===== src/rtl/mem_arb_pkg.sv =====
// mem_arb_pkg: shared types, constants and helpers for mem_port_arbiter.
package mem_arb_pkg;
  typedef enum logic {ARB, LOCK} arb_state_t;
  localparam logic RD = 1'b0;
  localparam logic WR = 1'b1;
  function automatic int clog2_min1(input int n);
    return (n <= 2) ? 1 : $clog2(n);
  endfunction
endpackage


===== src/rtl/mem_arb_tag_fifo.sv =====
// mem_arb_tag_fifo: flop-based FIFO of requester ids for reads awaiting return data.
module mem_arb_tag_fifo #(
  parameter int DEPTH = 4,
  parameter int ID_W  = 1
) (
  input  logic            i_clk_ahb,
  input  logic            i_rstn_ahb,
  input  logic            push_i,
  input  logic [ID_W-1:0] push_id_i,
  input  logic            pop_i,
  output logic [ID_W-1:0] head_id_o,
  output logic            full_o,
  output logic            empty_o
);
  localparam int AW = $clog2(DEPTH);
  localparam int PW = AW + 1;
  logic [PW-1:0]   wr_q, rd_q;
  logic [ID_W-1:0] mem_q [DEPTH];
  // The extra pointer MSB distinguishes full from empty when the index bits match.
  assign full_o    = (wr_q[AW] != rd_q[AW]) && (wr_q[AW-1:0] == rd_q[AW-1:0]);
  assign empty_o   = wr_q == rd_q;
  assign head_id_o = mem_q[rd_q[AW-1:0]];
  always_ff @(posedge i_clk_ahb or negedge i_rstn_ahb) begin
    if (!i_rstn_ahb) begin
      wr_q  <= '0;
      rd_q  <= '0;
      mem_q <= '{default: '0};
    end else begin
      if (push_i) begin
        mem_q[wr_q[AW-1:0]] <= push_id_i;
        wr_q                <= wr_q + PW'(1);
      end
      if (pop_i) rd_q <= rd_q + PW'(1);
    end
  end
endmodule


===== src/rtl/mem_port_arbiter.sv =====
// mem_port_arbiter: shares one memory port among NUM_REQ requesters with round-robin grant and read-return routing.
// Define MEM_ARB_FIXED_PRIO_EN for fixed priority (requester 0 highest) instead of round-robin.
module mem_port_arbiter
  import mem_arb_pkg::*;
#(
  parameter int NUM_REQ         = 2,
  parameter int DATA_WIDTH      = 32,
  parameter int ADDR_WIDTH      = 32,
  parameter int MAX_OUTSTANDING = 4
) (
  input  logic                          i_clk_ahb,
  input  logic                          i_rstn_ahb,
  input  logic [NUM_REQ-1:0]            i_req_valid,
  input  logic [NUM_REQ-1:0]            i_req_rd0_wr1,
  input  logic [NUM_REQ*ADDR_WIDTH-1:0] i_req_addr,
  input  logic [NUM_REQ*DATA_WIDTH-1:0] i_req_wr_data,
  output logic [NUM_REQ-1:0]            o_req_ready,
  output logic [NUM_REQ-1:0]            o_req_rd_valid,
  output logic [DATA_WIDTH-1:0]         o_req_rd_data,
  output logic                          o_valid,
  output logic                          o_rd0_wr1,
  output logic [ADDR_WIDTH-1:0]         o_addr,
  output logic [DATA_WIDTH-1:0]         o_wr_data,
  input  logic                          i_ready,
  input  logic                          i_rd_valid,
  input  logic [DATA_WIDTH-1:0]         i_rd_data,
  output logic                          o_rd_orphan
);
  localparam int IDW = clog2_min1(NUM_REQ);
  localparam logic [NUM_REQ-1:0] ONE = NUM_REQ'(1);
  arb_state_t     state_q, state_d;
  logic [IDW-1:0] grant_q, grant_d, grant, arb_id, start, head_id;
  logic [NUM_REQ-1:0] elig;
  logic full, empty, xfer, push, pop;
  function automatic logic [IDW-1:0] wrap_add(input logic [IDW-1:0] a, input int b);
    logic [IDW:0] s;
    s = {1'b0, a} + (IDW+1)'(b);
    return (s >= (IDW+1)'(NUM_REQ)) ? IDW'(s - (IDW+1)'(NUM_REQ)) : IDW'(s);
  endfunction
  // Writes bypass the tag FIFO, so only reads are held off when it is full.
  assign elig = i_req_valid & (i_req_rd0_wr1 | {NUM_REQ{!full}});
`ifdef MEM_ARB_FIXED_PRIO_EN
  assign start = '0;
`else
  logic [IDW-1:0] rr_q, rr_d;
  assign start = rr_q;
  assign rr_d  = xfer ? wrap_add(grant, 1) : rr_q;
  always_ff @(posedge i_clk_ahb or negedge i_rstn_ahb) begin
    if (!i_rstn_ahb) rr_q <= '0;
    else rr_q <= rr_d;
  end
`endif
  // Scan downward so the lowest offset from start is the one that sticks.
  always_comb begin
    arb_id = '0;
    for (int i = NUM_REQ - 1; i >= 0; i--)
      if (elig[wrap_add(start, i)]) arb_id = wrap_add(start, i);
  end
  assign grant   = (state_q == LOCK) ? grant_q : arb_id;
  assign o_valid = i_rstn_ahb && ((state_q == LOCK) || (|elig));
  assign xfer    = o_valid && i_ready;
  always_comb begin
    o_addr    = '0;
    o_wr_data = '0;
    o_rd0_wr1 = RD;
    for (int k = 0; k < NUM_REQ; k++)
      if (o_valid && grant == IDW'(k)) begin
        o_addr    = i_req_addr[k*ADDR_WIDTH +: ADDR_WIDTH];
        o_wr_data = i_req_wr_data[k*DATA_WIDTH +: DATA_WIDTH];
        o_rd0_wr1 = i_req_rd0_wr1[k];
      end
  end
  assign o_req_ready    = xfer ? (ONE << grant) : '0;
  assign push           = xfer && (o_rd0_wr1 == RD);
  assign pop            = i_rstn_ahb && i_rd_valid && !empty;
  assign o_rd_orphan    = i_rstn_ahb && i_rd_valid && empty;
  assign o_req_rd_valid = pop ? (ONE << head_id) : '0;
  assign o_req_rd_data  = pop ? i_rd_data : '0;
  always_comb begin
    state_d = (state_q == ARB) ? ((o_valid && !i_ready) ? LOCK : ARB) : (i_ready ? ARB : LOCK);
    grant_d = (state_q == ARB && o_valid && !i_ready) ? arb_id : grant_q;
  end
  always_ff @(posedge i_clk_ahb or negedge i_rstn_ahb) begin
    if (!i_rstn_ahb) begin
      state_q <= ARB;
      grant_q <= '0;
    end else begin
      state_q <= state_d;
      grant_q <= grant_d;
    end
  end
  mem_arb_tag_fifo #(.DEPTH(MAX_OUTSTANDING), .ID_W(IDW)) u_tag_fifo (
    .i_clk_ahb (i_clk_ahb),
    .i_rstn_ahb(i_rstn_ahb),
    .push_i    (push),
    .push_id_i (grant),
    .pop_i     (pop),
    .head_id_o (head_id),
    .full_o    (full),
    .empty_o   (empty)
  );
endmodule


===== config.mk =====
export PLATFORM = asap7
export DESIGN_NAME = mem_port_arbiter
export DESIGN_NICKNAME = d
export VERILOG_FILES = /design/src/rtl/mem_arb_pkg.sv /design/src/rtl/mem_arb_tag_fifo.sv /design/src/rtl/mem_port_arbiter.sv
export SDC_FILE = /design/constraint.sdc
export NUM_CORES = 1
export LEC_CHECK = 0
export BUFFER_PORTS_ARGS = -buffer_cell BUFx2_ASAP7_75t_R
export CAP_MARGIN = 30
export CORE_MARGIN = 0.75
export CORE_UTILIZATION = 36
export CORNER = WC
export CTS_CLUSTER_DIAMETER = 25
export DETAILED_ROUTE_END_ITERATION = 8
export PLACE_DENSITY = 0.79
export SYNTH_ARGS = -nofsm -noshare
export SYNTH_HDL_FRONTEND = slang
export SYNTH_SLANG_ARGS = --single-unit

===== constraint.sdc =====
# times in ps, capacitances in fF
create_clock -name i_clk_ahb -period 510 [get_ports i_clk_ahb]
set_input_delay 25.5 -clock i_clk_ahb [delete_from_list [all_inputs] [get_ports i_clk_ahb]]
set_output_delay 25.5 -clock i_clk_ahb [all_outputs]
set_load 5 [all_outputs]

---- Word level (Yosys, flattened, before mapping) ----
Cells that the tools add are included.
word-level totals
  register bits ........................... 13
  input port bits ......................... 168
  output and inout bits ................... 103
  logic and storage cells ................. 82
cells by class
  add/sub/neg operators ................... 7
  order comparisons ....................... 8
  equal/unequal tests ..................... 3
  shifts and indexed selects .............. 2
  muxes and demuxes ....................... 28
  bitwise operators ....................... 7
  reductions and logical operators ........ 18
operators by type and width
  operator                                                                             number
  32-bit 2-to-1 mux                                                                    5
  1-bit 2-to-1 mux                                                                     18
  1-bit logical AND                                                                    13
  3-bit by 1-bit adder with 3-bit output, second input constant                        2
  3-bit greater-or-equal comparator, second input constant                             2
  2-bit NOT with 3-bit output                                                          2
  1-bit by 1-bit adder with 2-bit output, second input constant                        2
  4-bit bitwise mux                                                                    1
  2-bit greater-or-equal comparator, second input constant                             2
  1-bit by 2-bit less-than comparator with 1-bit output, second input constant         2
  2-bit 2-to-1 mux                                                                     2
  1-bit by 1-bit left shift with 2-bit output, first input constant                    2
  3-bit == test                                                                        1
  1-bit logical NOT                                                                    3
  3-bit by 1-bit less-than comparator with 1-bit output, second input constant         1
  1-bit NOT                                                                            3
  1-bit subtractor, second input constant                                              3
  2-bit bitwise AND                                                                    1
  1-bit binary-select mux with 2-bit select                                            1
  1-bit demux with 2-bit select                                                        1
  2-bit == test                                                                        1
  1-bit by 2-bit greater-or-equal comparator with 1-bit output, second input constant  1
  2-bit OR                                                                             1
  2-bit OR reduction                                                                   1
  other kinds (2)                                                                      2

---- Longest topological paths before layout ----
Gate-level depths: netlist (run 1).
  depth after elaboration ................. 16
  depth in mapped cells ................... 9
  depth with buffers taken out ............ 6

---- Hierarchy ----
A second synthesis (run 1) with hierarchy kept.
second synthesis, totals
  cell total of the unflattened synthesis .. 275
  area total of the unflattened synthesis .. 30.122 µm²
modules (own cells, without submodules)
  module            instances  cells an instance  area an instance (µm²)  seq. area each (µm²)
  mem_port_arbiter  1          224                22.424                  1.137
  mem_arb_tag_fifo  1          51                 7.698                   3.791

---- Worst setup path before layout (run 1) ----
OpenSTA, ideal clock, no wires.
  path kind ............................... register -> output
  start ................................... register u_tag_fifo.rd_q[1]
  end ..................................... output o_addr[0]
  arrival ................................. 489.1 ps
  required time ........................... 484.5 ps
  path slack .............................. -4.6 ps
  cell stages (with the launch flop) ...... 9
  buffers on the path ..................... 2
  cell sequence ........................... DFFASRHQNx1 > XOR2x2 > OR4x1 > OA211x2 > OR2x6 > BUFx12f > BUFx12f > AND2x2 > OA21x2
between the ends
  longest elaborated chain between the ends .. 14
  elaborated cells on any way between the ends .. 20
  those cells by class .................... 1 x eq/ne; 9 x mux; 3 x bitwise; 7 x reduce/logical
ends and longest elaborated chain
  what                                                 line                    source
  start, declared                                      mem_arb_tag_fifo.sv:17  logic [PW-1:0] wr_q, rd_q;
  start signal, assigned                               mem_arb_tag_fifo.sv:33  if (pop_i) rd_q <= rd_q + PW'(1);
  2-bit == test (*)                                    mem_arb_tag_fifo.sv:20  assign full_o = (wr_q[AW] != rd_q[AW]) && (wr_q[AW-1:0] == rd_q[AW-1:0]);
  1-bit logical AND (*)                                mem_arb_tag_fifo.sv:20
  1-bit logical NOT (*)                                mem_port_arbiter.sv:41  assign elig = i_req_valid & (i_req_rd0_wr1 | {NUM_REQ{!full}});
  2-bit OR (*)                                         mem_port_arbiter.sv:41
  2-bit bitwise AND (*)                                mem_port_arbiter.sv:41
  1-bit 2-to-1 mux (implied by the code) (2 in a row)  mem_port_arbiter.sv:57  if (elig[wrap_add(start, i)]) arb_id = wrap_add(start, i);
  1-bit 2-to-1 mux (2 in a row)                        mem_port_arbiter.sv:57
  1-bit 2-to-1 mux                                     mem_port_arbiter.sv:59  assign grant = (state_q == LOCK) ? grant_q : arb_id;
  1-bit NOT                                            mem_port_arbiter.sv:67  if (o_valid && grant == IDW'(k)) begin
  1-bit logical AND                                    mem_port_arbiter.sv:67
  32-bit 2-to-1 mux                                    mem_port_arbiter.sv:67
  32-bit 2-to-1 mux (*)                                mem_port_arbiter.sv:67
  end, declared                                        mem_port_arbiter.sv:22  output logic [ADDR_WIDTH-1:0] o_addr,
Mark *: on every way between the ends. The rest lies on a longest branch, timed or not. The select of a mux whose other input is x is not followed.

---- Worst setup path after layout (run 1) ----
  start ................................... register u_tag_fifo.rd_q[0]
  end ..................................... output o_addr[11]
The elaborated chain is that of the path after synthesis.

==> results.sh, run 1 <==
export IMPL_status="finished, violations left"
export IMPL_violations="setup timing"
export IMPL_layout_drive_gt1_share=0.8855
export IMPL_gp_congestion=0.5945
export IMPL_coreArea_um2=101.4
export IMPL_p_leak_nw=1133
export IMPL_max_vdd_ir_drop_mv=2.922
export IMPL_io_pins=271
export IMPL_relSlewSlack=0.6207
export IMPL_cts_htree_levels=1
export IMPL_min_period_over_period=1.147
export IMPL_setup_slack_ps=-75.17
export IMPL_post_synth_num_cell_types=32
export IMPL_grt_use_m2=0.2338
export IMPL_grt_pass1_vias=4404
export IMPL_grt_total_usage=0.1113
export IMPL_nets=824
export IMPL_grt_overflow_total=0
export IMPL_drtAntennaViolNets=0
export IMPL_drc=0
export IMPL_fill_cells=511
export IMPL_multiInputGateArea_um2=30.27
export IMPL_powerDensity_nw_per_um2=7891
export IMPL_grt_busiest_layer="M2"
export IMPL_arrival_ps=560
export IMPL_synthCells=348
export IMPL_final_common_cell="BUFx2"
export IMPL_avgRoutedWirePerCell_um=1.845
export IMPL_initialDrtViolationCount=64
export IMPL_fin_util=0.6754
export IMPL_worst_path_max_fanout=12
export IMPL_vias=4333
export IMPL_drt_pass1_iterations=2
export IMPL_netlist_area_leader_share=0.3842
export IMPL_dieWidth_um=11.68
export IMPL_grt_max_degree=43
export IMPL_ys_top_cells_by_area="AND2x2 38%, OA21x2 19%, DFFASRHQNx1 13%"
export IMPL_netlist_area_um2=37.34
export IMPL_path_class="flip-flop to output pin"
export IMPL_power_switching_mw=0.2254
export IMPL_clk_path_buf_depth=2
export IMPL_clkPwrFrac=0.035
export IMPL_clk_pin_slew_ps=37
export IMPL_hpwl_mm=1.019
export IMPL_rows=37
export IMPL_synth_seq_area_share=0.1320
export IMPL_min_period_ps=585.2
export IMPL_mostFrequentLayoutCells="193 x BUFx2, 155 x AND2x2, 69 x OA21x2"
export IMPL_yosys_most_used_dff="DFFASRHQNx1"
export IMPL_syn_area_per_cell_um2=0.1073
export IMPL_synth_seq_cells=13
export IMPL_final_max_slew_violation_count=0
export IMPL_async_flop_share=1.000
export IMPL_m3_usage=0.2110
export IMPL_sw_frac_of_total=0.4170
export IMPL_worst_path_stages=10
export IMPL_n_antenna_cell=0
export IMPL_via_per_inst=5.944
export IMPL_hold_violations=0
export IMPL_sequentialPowerShare=0.092
export IMPL_hp_class="input pin to flip-flop"
export IMPL_end_kind="output pin"
export IMPL_crit_slowest_cell="DFFASRHQNx1"
export IMPL_initial_core_util=0.3682
export IMPL_synth_largest_area_cell="AND2x2"
export IMPL_p_int_mw=0.3140
export IMPL_cts_tree="done"
export IMPL_clock_skew_final_ps=4.436
export IMPL_die_y_um=11.68
export IMPL_max_stage_delay_ps=111
export IMPL_seqCellArea_um2=4.928
export IMPL_holdPathStages=3
export IMPL_dieArea_um2=136.5
export IMPL_worstMarginPinSlew_ps=121.4
export IMPL_clock_root_buffer="BUFx2"
export IMPL_placed_area_um2=59.05
export IMPL_clkLatencyLatePin_ps=63
export IMPL_cp_common_cell="BUFx6f"
export IMPL_gr_usage_m4=0.03815
export IMPL_cp_required_ps=485
export IMPL_combPwrFrac=0.873
export IMPL_crit_path_start_kind="flip-flop"
export IMPL_numCtsBuffers=3
export IMPL_ys_warn_count=1
export IMPL_fmax_mhz=1709
export IMPL_finalInstanceArea_um2=68.50
export IMPL_area_delta_synth_final_pct=83.45
export IMPL_clkSinkCount=13
export IMPL_r2r_cells=10
export IMPL_grt_pass1_wl_mm=2.012
export IMPL_critPathTopFamily="buffers and inverters"
export IMPL_worst_path_buf_inv=4
export IMPL_setup_viol=73
export IMPL_max_cap_violations=0
export IMPL_routed_wl_mm=1.345
export IMPL_crit_chain="BUFx3 -> XNOR2x2 -> AND4x1 -> OA211x2 -> NOR2x2 -> BUFx6f -> BUFx6f -> AND2x2 -> OA21x2 -> BUFx4f"
export IMPL_portBuffers=270
export IMPL_rsz0062_at_grt="true"
-- synthesized netlist by cell type (all sizes together) (3+ instances only) --
cell type,instances
AND2,164
AO21,7
AOI211,3
BUF,27
DFFASRHQN,13
INV,12
NAND2,4
NOR2,7
OA21,69
OA211,6
OR3,6
XNOR2,7
XOR2,4
-- state kept, by name, indices dropped and copies added, names as in the netlist --
register and flops:
u_tag_fifo.mem_q 4, u_tag_fifo.rd_q 3, u_tag_fifo.wr_q 3, grant_q 1, rr_q 1, state_q 1
-- worst min-delay path, stage by stage --
cell	delay, ps
BUFx2	25
INVx1	21
OA21x2	29
-- metal layers --
layer  vias up  wire length [um]
M7           -                 0
M6           0                 0
M5           0               147
M4         163               163
M3         365               601
M2        2071               433
M1        1734                 -
-- cell type report --
cell class	instances	area share
Tap cell	74	0.03150
Inverter	12	0.007663
Timing Repair Buffer	315	0.4325
Multi-Input combinational cell	298	0.4419
Clock buffer	4	0.006173
Tie cell	13	0.008301
Sequential cell	13	0.07195
-- cells by family after synthesis --
kind of cell | share of synthesized area
AOI/OAI and AO/OA | 0.2663
xor gates and xnor gates | 0.04725
buffers and inverters | 0.09254
DFF | 0.1320
other | 0.001171
and+or+nand+nor | 0.4608
-- path summary, 6_finish.rpt --
kind,from,endpoint,slack (ps)
max in group asynchronous,i_rstn_ahb,u_tag_fifo.rd_q[1],446
max reg2reg,u_tag_fifo.rd_q[0],u_tag_fifo.mem_q[1],-30
min in group asynchronous,i_rstn_ahb,grant_q,25
max,u_tag_fifo.rd_q[0],o_addr[11],-75
min reg2reg,u_tag_fifo.mem_q[1],u_tag_fifo.mem_q[1],92
min,i_ready,state_q,10
-- power by group through the flow --
stage	combinational [mW]	sequential, mW	clock [mW]
after floorplan	0.299	0.0518	0
after global placement	0.374	0.0501	0
after global routing	0.490	0.0508	0.0204
final	0.472	0.0497	0.0190
after detailed placement	0.377	0.0503	0
after CTS	0.428	0.0497	0.0192
-- stage by stage --
step                hold WS, ps  std cells  total power, mW  TNS (ps)  setup slack (ps)
floorplan                -2.748        360           0.3512    -19.12           -0.6373
global placement          78.23        703           0.4239    -613.2            -11.88
CTS                       10.18        720           0.4966     -5418            -87.15
global route              8.384        729           0.5614     -6507            -98.78
detailed placement        77.31        703           0.4274    -884.6            -15.77
finish                    10.37        729           0.5405     -4884            -75.17
-- repair_timing --
item                                   4_1_cts  5_1_grt
setup endpoints to repair                  104      107
gates resized for setup                    127      131
pin swaps                                    2       11
cloned                                       6        2
endpoints found under the hold margin       13        0
hold buffers                                 1        0
setup buffers                                6        9
(Power assumes the default switching activity.)
==> inputs of run 2 (changes only) <==
--- a/config.mk
+++ b/config.mk
@@ -8,11 +8,14 @@
 export BUFFER_PORTS_ARGS = -buffer_cell BUFx2_ASAP7_75t_R
 export CAP_MARGIN = 30
 export CORE_MARGIN = 0.75
-export CORE_UTILIZATION = 36
+export CORE_UTILIZATION = 33
 export CORNER = WC
 export CTS_CLUSTER_DIAMETER = 25
 export DETAILED_ROUTE_END_ITERATION = 8
 export PLACE_DENSITY = 0.79
+export SKIP_LAST_GASP = 1
 export SYNTH_ARGS = -nofsm -noshare
 export SYNTH_HDL_FRONTEND = slang
+export SYNTH_HIERARCHICAL = 1
+export SYNTH_MINIMUM_KEEP_SIZE = 0
 export SYNTH_SLANG_ARGS = --single-unit
==> run 2 against run 1 <==
Effect of this change:
- the flow still finishes with violations (setup timing)
- largest power group unchanged
- clock-buffer cell count did not move
- clock power fell by 27%
- critical path depth fell by 1
- sequential share of layout area rose by 2.6 points
- final cell count fell by 21%
- routed wire length fell by 18%
==> results.sh, run 2 <==
export IMPL_ys_top_cells_by_area="AO32x1 25%, DFFASRHQNx1 16%, BUFx2 13%"
export IMPL_worstMarginPinSlew_ps=210.0
export IMPL_max_stage_delay_ps=103
export IMPL_min_period_ps=588.9
export IMPL_fin_util=0.5614
export IMPL_nets=678
export IMPL_drc=0
export IMPL_initial_core_util=0.3354
export IMPL_grt_pass1_wl_mm=1.672
export IMPL_min_period_over_period=1.155
export IMPL_largest_register="u_tag_fifo/mem_q"
export IMPL_rows=35
export IMPL_clock_skew_final_ps=3.989
export IMPL_violations="setup timing"
export IMPL_via_per_inst=6.596
export IMPL_fill_cells=492
export IMPL_p_leak_nw=738.5
export IMPL_synth_seq_area_share=0.1636
export IMPL_vias=3819
export IMPL_avgRoutedWirePerCell_um=1.912
export IMPL_reg2reg_slack_ps=-55
export IMPL_layout_drive_gt1_share=0.7348
export IMPL_yosysMostFrequentCell="AO32x1"
export IMPL_path_class="flip-flop to output pin"
export IMPL_synth_largest_area_cell="AO32x1"
export IMPL_timing_rr_start="u_tag_fifo/wr_q[2]"
export IMPL_grt_overflow_total=0
export IMPL_fmax_mhz=1698
export IMPL_relSlewSlack=0.3436
export IMPL_cp_required_ps=485
export IMPL_pre_cts_slack_ps=-25.02
export IMPL_r2r_cells=11
export IMPL_synthCells=275
export IMPL_hold_end="rr_q"
export IMPL_crit_path_start_kind="flip-flop"
export IMPL_status="finished, violations left"
export IMPL_rsz0062_at_grt="true"
export IMPL_hold_violations=0
export IMPL_grt_max_degree=52
export IMPL_portBuffers=270
export IMPL_clock_root_buffer="BUFx2"
export IMPL_end_kind="output pin"
export IMPL_ys_warn_count=33
export IMPL_io_pins=271
export IMPL_initialDrtViolationCount=129
export IMPL_drt_pass1_iterations=4
export IMPL_multiInputGateArea_um2=16.80
export IMPL_seqCellArea_um2=4.928
export IMPL_crit_slowest_cell="DFFASRHQNx1"
export IMPL_largest_reg_flops=4
export IMPL_final_max_slew_violation_count=0
export IMPL_grt_pass1_vias=3689
export IMPL_die_y_um=11.05
export IMPL_hold_start="i_ready"
export IMPL_routed_wl_mm=1.107
export IMPL_coreArea_um2=89.81
export IMPL_async_flop_share=1.000
export IMPL_worst_path_max_fanout=19
export IMPL_area_delta_synth_final_pct=67.38
export IMPL_clk_pin_slew_ps=37
export IMPL_holdPathStages=2
export IMPL_clkLatencyLatePin_ps=61
export IMPL_clkSinkCount=13
export IMPL_syn_area_per_cell_um2=0.1095
export IMPL_cts_tree="done"
export IMPL_r2r_end="u_tag_fifo/wr_q[2]"
export IMPL_setup_viol=74
export IMPL_powerDensity_nw_per_um2=6772
export IMPL_max_vdd_ir_drop_mv=1.997
export IMPL_arrival_ps=563
export IMPL_post_synth_num_cell_types=26
export IMPL_netlist_area_um2=30.12
export IMPL_mostFrequentLayoutCells="214 x BUFx2, 84 x BUFx3, 65 x AO32x1"
export IMPL_setup_tns_ps=-5215
export IMPL_crit_chain="XOR2x2 -> AND3x1 -> INVx2 -> OA21x2 -> OA211x2 -> OA21x2 -> BUFx6f -> AO32x1 -> BUFx2"
export IMPL_clk_path_buf_depth=2
export IMPL_place_inst=561
export IMPL_grt_total_usage=0.1012
export IMPL_yosys_most_used_dff="DFFASRHQNx1"
export IMPL_hp_class="input pin to flip-flop"
export IMPL_cp_common_cell="OA21x2"
export IMPL_ys_top_cells_by_count="65 x AO32x1, 54 x BUFx2, 38 x AND2x2, 32 x BUFx3, 13 x DFFASRHQNx1"
export IMPL_dieWidth_um=11.05
export IMPL_setup_slack_ps=-78.93
export IMPL_drtAntennaViolNets=0
export IMPL_max_cap_violations=0
export IMPL_numCtsBuffers=3
export IMPL_dieArea_um2=122.2
export IMPL_cts_htree_levels=1
export IMPL_n_antenna_cell=0
export IMPL_synth_seq_cells=13
export IMPL_netlist_area_leader_share=0.2517
export IMPL_stdcell_count=579
export IMPL_final_common_cell="BUFx2"
export IMPL_reg_top3="u_tag_fifo/mem_q: 4 flops, u_tag_fifo/rd_q: 3 flops, u_tag_fifo/wr_q: 3 flops"
export IMPL_gp_congestion=0.5648
export IMPL_hpwl_um=882.2
[run 2: area by class of cell]
cell class | count | share of cell area
Multi-Input combinational cell | 156 | 0.3331
Clock buffer | 4 | 0.005784
Timing Repair Buffer | 309 | 0.4986
Tie cell | 13 | 0.01128
Tap cell | 70 | 0.04049
Inverter | 14 | 0.01301
Sequential cell | 13 | 0.09774
[run 2: critical path, delay by kind of cell, from the launching register on]
kind                   cells  cell delay (ps)
XOR/XNOR                   1               60
buffers and inverters      3              101
flip-flops                 1              103
AO/OA/AOI/OAI              4              189
AND/OR/NAND/NOR            1               45
[run 2: cells by family (layout without fill, tap and decap cells)]
logic type | count (synthesis) | after routing | share of synthesized area
simple gates | 61 | 61 | 0.1805
compound gates | 88 | 88 | 0.3349
flops | 13 | 13 | 0.1636
buf+inv | 104 | 327 | 0.2803
other cells | 2 | 13 | 0.002904
xor+xnor | 7 | 7 | 0.03775
[run 2: worst max path at each step]
stage | start | end | depth (start not counted)
floorplan | u_tag_fifo/wr_q[0] | u_tag_fifo/wr_q[2] | 12
global placement | u_tag_fifo/wr_q[2] | u_tag_fifo/wr_q[2] | 10
detailed placement | u_tag_fifo/wr_q[2] | u_tag_fifo/wr_q[2] | 10
CTS | u_tag_fifo/wr_q[2] | o_wr_data[1] | 9
global route | u_tag_fifo/wr_q[2] | o_addr[22] | 9
finish | u_tag_fifo/wr_q[2] | o_addr[20] | 9
[run 2: power by group]
group          internal (mW)  switching, mW  leakage (nW)  total, mW
Combinational          0.135          0.146           704      0.282
Clock                0.00618        0.00758          3.77     0.0138
Sequential            0.0385        0.00758          30.9     0.0461
Total                  0.180          0.161           738      0.341
[run 2: through the flow]
step / total power [mW] / area (um^2) / hold WS [ps]
4_1_cts: 0.3343 / 49.44 / 2.776
3_3_place_gp: 0.2941 / 46.61 / 25.33
6_report: 0.3414 / 50.42 / 4.350
2_1_floorplan: 0.2600 / 31.32 / -2.748
3_5_place_dp: 0.2974 / 46.61 / 25.71
5_1_grt: 0.3543 / 50.42 / 0.07516
[run 2: metal layers]
metal / GRT usage / wire length [um] / up-vias
M1: - / - / 1414
M2: 0.1995 / 325 / 1857
M3: 0.2002 / 504 / 390
M4: 0.04507 / 165 / 158
M5: 0.05126 / 111 / 0
M6: 0 / 0 / 0
M7: 0 / 0 / -
[run 2: what timing repair did]
| action | 4_1_cts | 5_1_grt |
|---|---|---|
| hold buffers | 3 | 0 |
| hold endpoints to repair | 6 | 0 |
| setup buffers | 7 | 1 |
| resized for setup | 73 | 44 |
| pin swaps | 6 | 6 |
| endpoints found under the setup margin | 108 | 109 |
| gates cloned | 3 | 0 |
==> inputs of run 3 (changes only) <==
--- a/config.mk
+++ b/config.mk
@@ -5,10 +5,11 @@
 export SDC_FILE = /design/constraint.sdc
 export NUM_CORES = 1
 export LEC_CHECK = 0
+export ABC_AREA = 1
 export BUFFER_PORTS_ARGS = -buffer_cell BUFx2_ASAP7_75t_R
 export CAP_MARGIN = 30
 export CORE_MARGIN = 0.75
-export CORE_UTILIZATION = 33
+export CORE_UTILIZATION = 35
 export CORNER = WC
 export CTS_CLUSTER_DIAMETER = 25
 export DETAILED_ROUTE_END_ITERATION = 8
==> run 3 against run 2 <==
Effect of this change:
- the flow still finishes with violations (setup timing)
- hold slack improved by 19 ps
- sequential share of layout area fell by 2.1 points
- cell area rose by 27%
- area after synthesis rose by 16%
- clock-buffer cell count did not move
- global-route usage rose by 0.66 points
- die area rose by 8.4%
- largest cell class unchanged
- core utilization rose by 10 points
- sequential power rose by 5.9%
- flip-flop and latch count did not move
==> results.sh, run 3 <==
export IMPL_status="finished, violations left"
export IMPL_violations="setup timing"
export IMPL_final_max_slew_violation_count=0
export IMPL_avgRoutedWirePerCell_um=1.639
export IMPL_netlist_area_um2=35.08
export IMPL_yosysMostFrequentCell="INVx1"
export IMPL_ys_top_cells_by_area="OAI22x1 27%, INVx1 18%, DFFASRHQNx1 14%"
export IMPL_cp_common_cell="OAI21x1"
export IMPL_dieWidth_um=11.51
export IMPL_ys_warn_count=33
export IMPL_post_synth_num_cell_types=27
export IMPL_timing_rr_start="u_tag_fifo/rd_q[0]"
export IMPL_n_antenna_cell=0
export IMPL_portBuffers=270
export IMPL_clkLatencyLatePin_ps=64
export IMPL_synth_seq_area_share=0.1405
export IMPL_placed_area_um2=57.63
export IMPL_setup_viol=74
export IMPL_gp_congestion=0.5735
export IMPL_numCtsBuffers=3
export IMPL_max_vdd_ir_drop_mv=2.459
export IMPL_r2r_end="u_tag_fifo/mem_q[2]"
export IMPL_ys_top_cells_by_count="143 x INVx1, 64 x OAI22x1, 35 x AND2x2, 13 x DFFASRHQNx1, 13 x OAI21x1"
export IMPL_io_pins=271
export IMPL_p_leak_nw=909.5
export IMPL_powerDensity_nw_per_um2=6669
export IMPL_grt_pass1_vias=4247
export IMPL_drtAntennaViolNets=0
export IMPL_synth_seq_cells=13
export IMPL_drt_pass1_iterations=3
export IMPL_max_stage_delay_ps=109
export IMPL_m2_length_um=401
export IMPL_cts_htree_levels=1
export IMPL_async_flop_share=1.000
export IMPL_path_class="flip-flop to output pin"
export IMPL_clkSinkCount=13
export IMPL_clk_pin_slew_ps=41
export IMPL_relSlewSlack=0.7145
export IMPL_min_period_ps=575.1
export IMPL_initialDrtViolationCount=25
export IMPL_grt_overflow_total=0
export IMPL_fin_util=0.6610
export IMPL_max_cap_violations=0
export IMPL_r2r_cells=14
export IMPL_largest_reg_flops=4
export IMPL_crit_path_start_kind="flip-flop"
export IMPL_yosys_most_used_dff="DFFASRHQNx1"
export IMPL_clk_path_buf_depth=2
export IMPL_grt_pass1_wl_mm=1.912
export IMPL_drc=0
export IMPL_worst_path_max_fanout=8
export IMPL_place_inst=715
export IMPL_final_common_cell="BUFx2"
export IMPL_cts_tree="done"
export IMPL_wl_m4_um=151
export IMPL_min_period_over_period=1.128
export IMPL_coreArea_um2=97.10
export IMPL_setup_tns_ps=-4254
export IMPL_die_y_um=11.51
export IMPL_via_per_inst=5.484
export IMPL_wl_m3_um=538
export IMPL_end_kind="output pin"
export IMPL_area_delta_synth_final_pct=82.96
export IMPL_reg_top3="u_tag_fifo/mem_q: 4 flops, u_tag_fifo/rd_q: 3 flops, u_tag_fifo/wr_q: 3 flops"
export IMPL_pre_cts_slack_ps=-20.19
export IMPL_syn_area_per_cell_um2=0.09966
export IMPL_vias=4091
export IMPL_clock_root_buffer="BUFx2"
export IMPL_stdcell_count=746
export IMPL_layout_drive_gt1_share=0.5786
export IMPL_mostFrequentLayoutCells="196 x BUFx2, 142 x INVx1, 110 x BUFx3"
export IMPL_synthCells=352
export IMPL_grt_total_usage=0.1077
export IMPL_worstMarginPinSlew_ps=91.35
export IMPL_clock_skew_final_ps=5.236
export IMPL_synth_largest_area_cell="OAI22x1"
export IMPL_netlist_area_leader_share=0.2660
export IMPL_top_layer="M5"
export IMPL_grt_max_degree=18
export IMPL_routed_wl_mm=1.223
export IMPL_reg2reg_slack_ps=-44
export IMPL_hp_class="input pin to asynchronous set/reset pin"
export IMPL_crit_chain="XOR2x1 -> NOR3x1 -> INVx2 -> OAI21x1 -> NAND2x1 -> OAI21x1 -> INVx4 -> NAND2x2 -> BUFx3 -> BUFx12f -> OAI22x1 -> BUFx2"
export IMPL_hpwl_mm=1.035
export IMPL_largest_register="u_tag_fifo/mem_q"
export IMPL_finalInstanceArea_um2=64.18
export IMPL_dieArea_um2=132.5
export IMPL_rows=36
export IMPL_hold_violations=0
export IMPL_cp_required_ps=485
export IMPL_nets=843
export IMPL_fmax_mhz=1739
export IMPL_initial_core_util=0.3613
export IMPL_rsz0062_at_grt="true"
export IMPL_crit_slowest_cell="DFFASRHQNx1"
export IMPL_arrival_ps=550
export IMPL_setup_slack_ps=-65.13
export IMPL_finalPower_mw=0.4280
export IMPL_holdWs_ps=22.92
## run 3: cell type report
class | count | area (um^2)
Clock buffer | 4 | 0.4228
Fill cell | 524 | 32.92
Inverter | 149 | 6.678
Multi-Input combinational cell | 167 | 20.94
Sequential cell | 13 | 4.928
Tap cell | 72 | 2.100
Tie cell | 13 | 0.5686
Timing Repair Buffer | 328 | 28.55
## run 3: where the power goes
group / internal (mW) / switching [mW] / leakage [nW]
logic: 0.163 / 0.196 / 871
registers: 0.0396 / 0.00917 / 31.3
clock network: 0.0111 / 0.00847 / 7.07
total: 0.214 / 0.213 / 909
## run 3: how the worst max path moves through the flow
stage	from	endpoint	slack, ps	depth (start not counted)
6_report	u_tag_fifo/wr_q[0]	o_addr[16]	-65	12
5_1_grt	u_tag_fifo/wr_q[0]	o_addr[16]	-85	12
4_1_cts	u_tag_fifo/wr_q[2]	o_wr_data[29]	-58	12
3_5_place_dp	u_tag_fifo/rd_q[2]	u_tag_fifo/mem_q[2]	-20	13
3_3_place_gp	u_tag_fifo/rd_q[2]	u_tag_fifo/mem_q[0]	-10	12
2_1_floorplan	u_tag_fifo/wr_q[1]	u_tag_fifo/mem_q[1]	-69	14
## run 3: kinds of logic (layout without fill, tap and decap cells)
logic type      Yosys count  in the layout  synth area share
flops                    13             13            0.1405
xor+xnor                  9              9           0.04323
compound gates           86             86            0.3375
simple gates             72             72            0.2095
buf+inv                 170            481            0.2668
other cells               2             13          0.002494
## run 3: repair_timing
| item | 4_1_cts | 5_1_grt |
|---|---|---|
| gates cloned | 2 | 3 |
| hold buffers | 3 | 1 |
| pin swaps | 7 | 8 |
| resized for setup | 75 | 69 |
| hold endpoints to repair | 14 | 1 |
| setup buffers | 13 | 8 |
| setup endpoints to repair | 106 | 109 |
## run 3: critical path, delay by kind of cell, from the launching register on
kind	cells	cell delay (ps)
buffers and inverters	5	158
DFF	1	109
and+or+nand+nor	3	87
AOI/OAI and AO/OA	3	77
xor gates and xnor gates	1	52
## run 3: metal layers
metal / vias up / global-route usage
M1: 1665 / -
M2: 1924 / 0.2164
M3: 351 / 0.2133
M4: 151 / 0.03678
M5: 0 / 0.06202
M6: 0 / 0
M7: - / 0
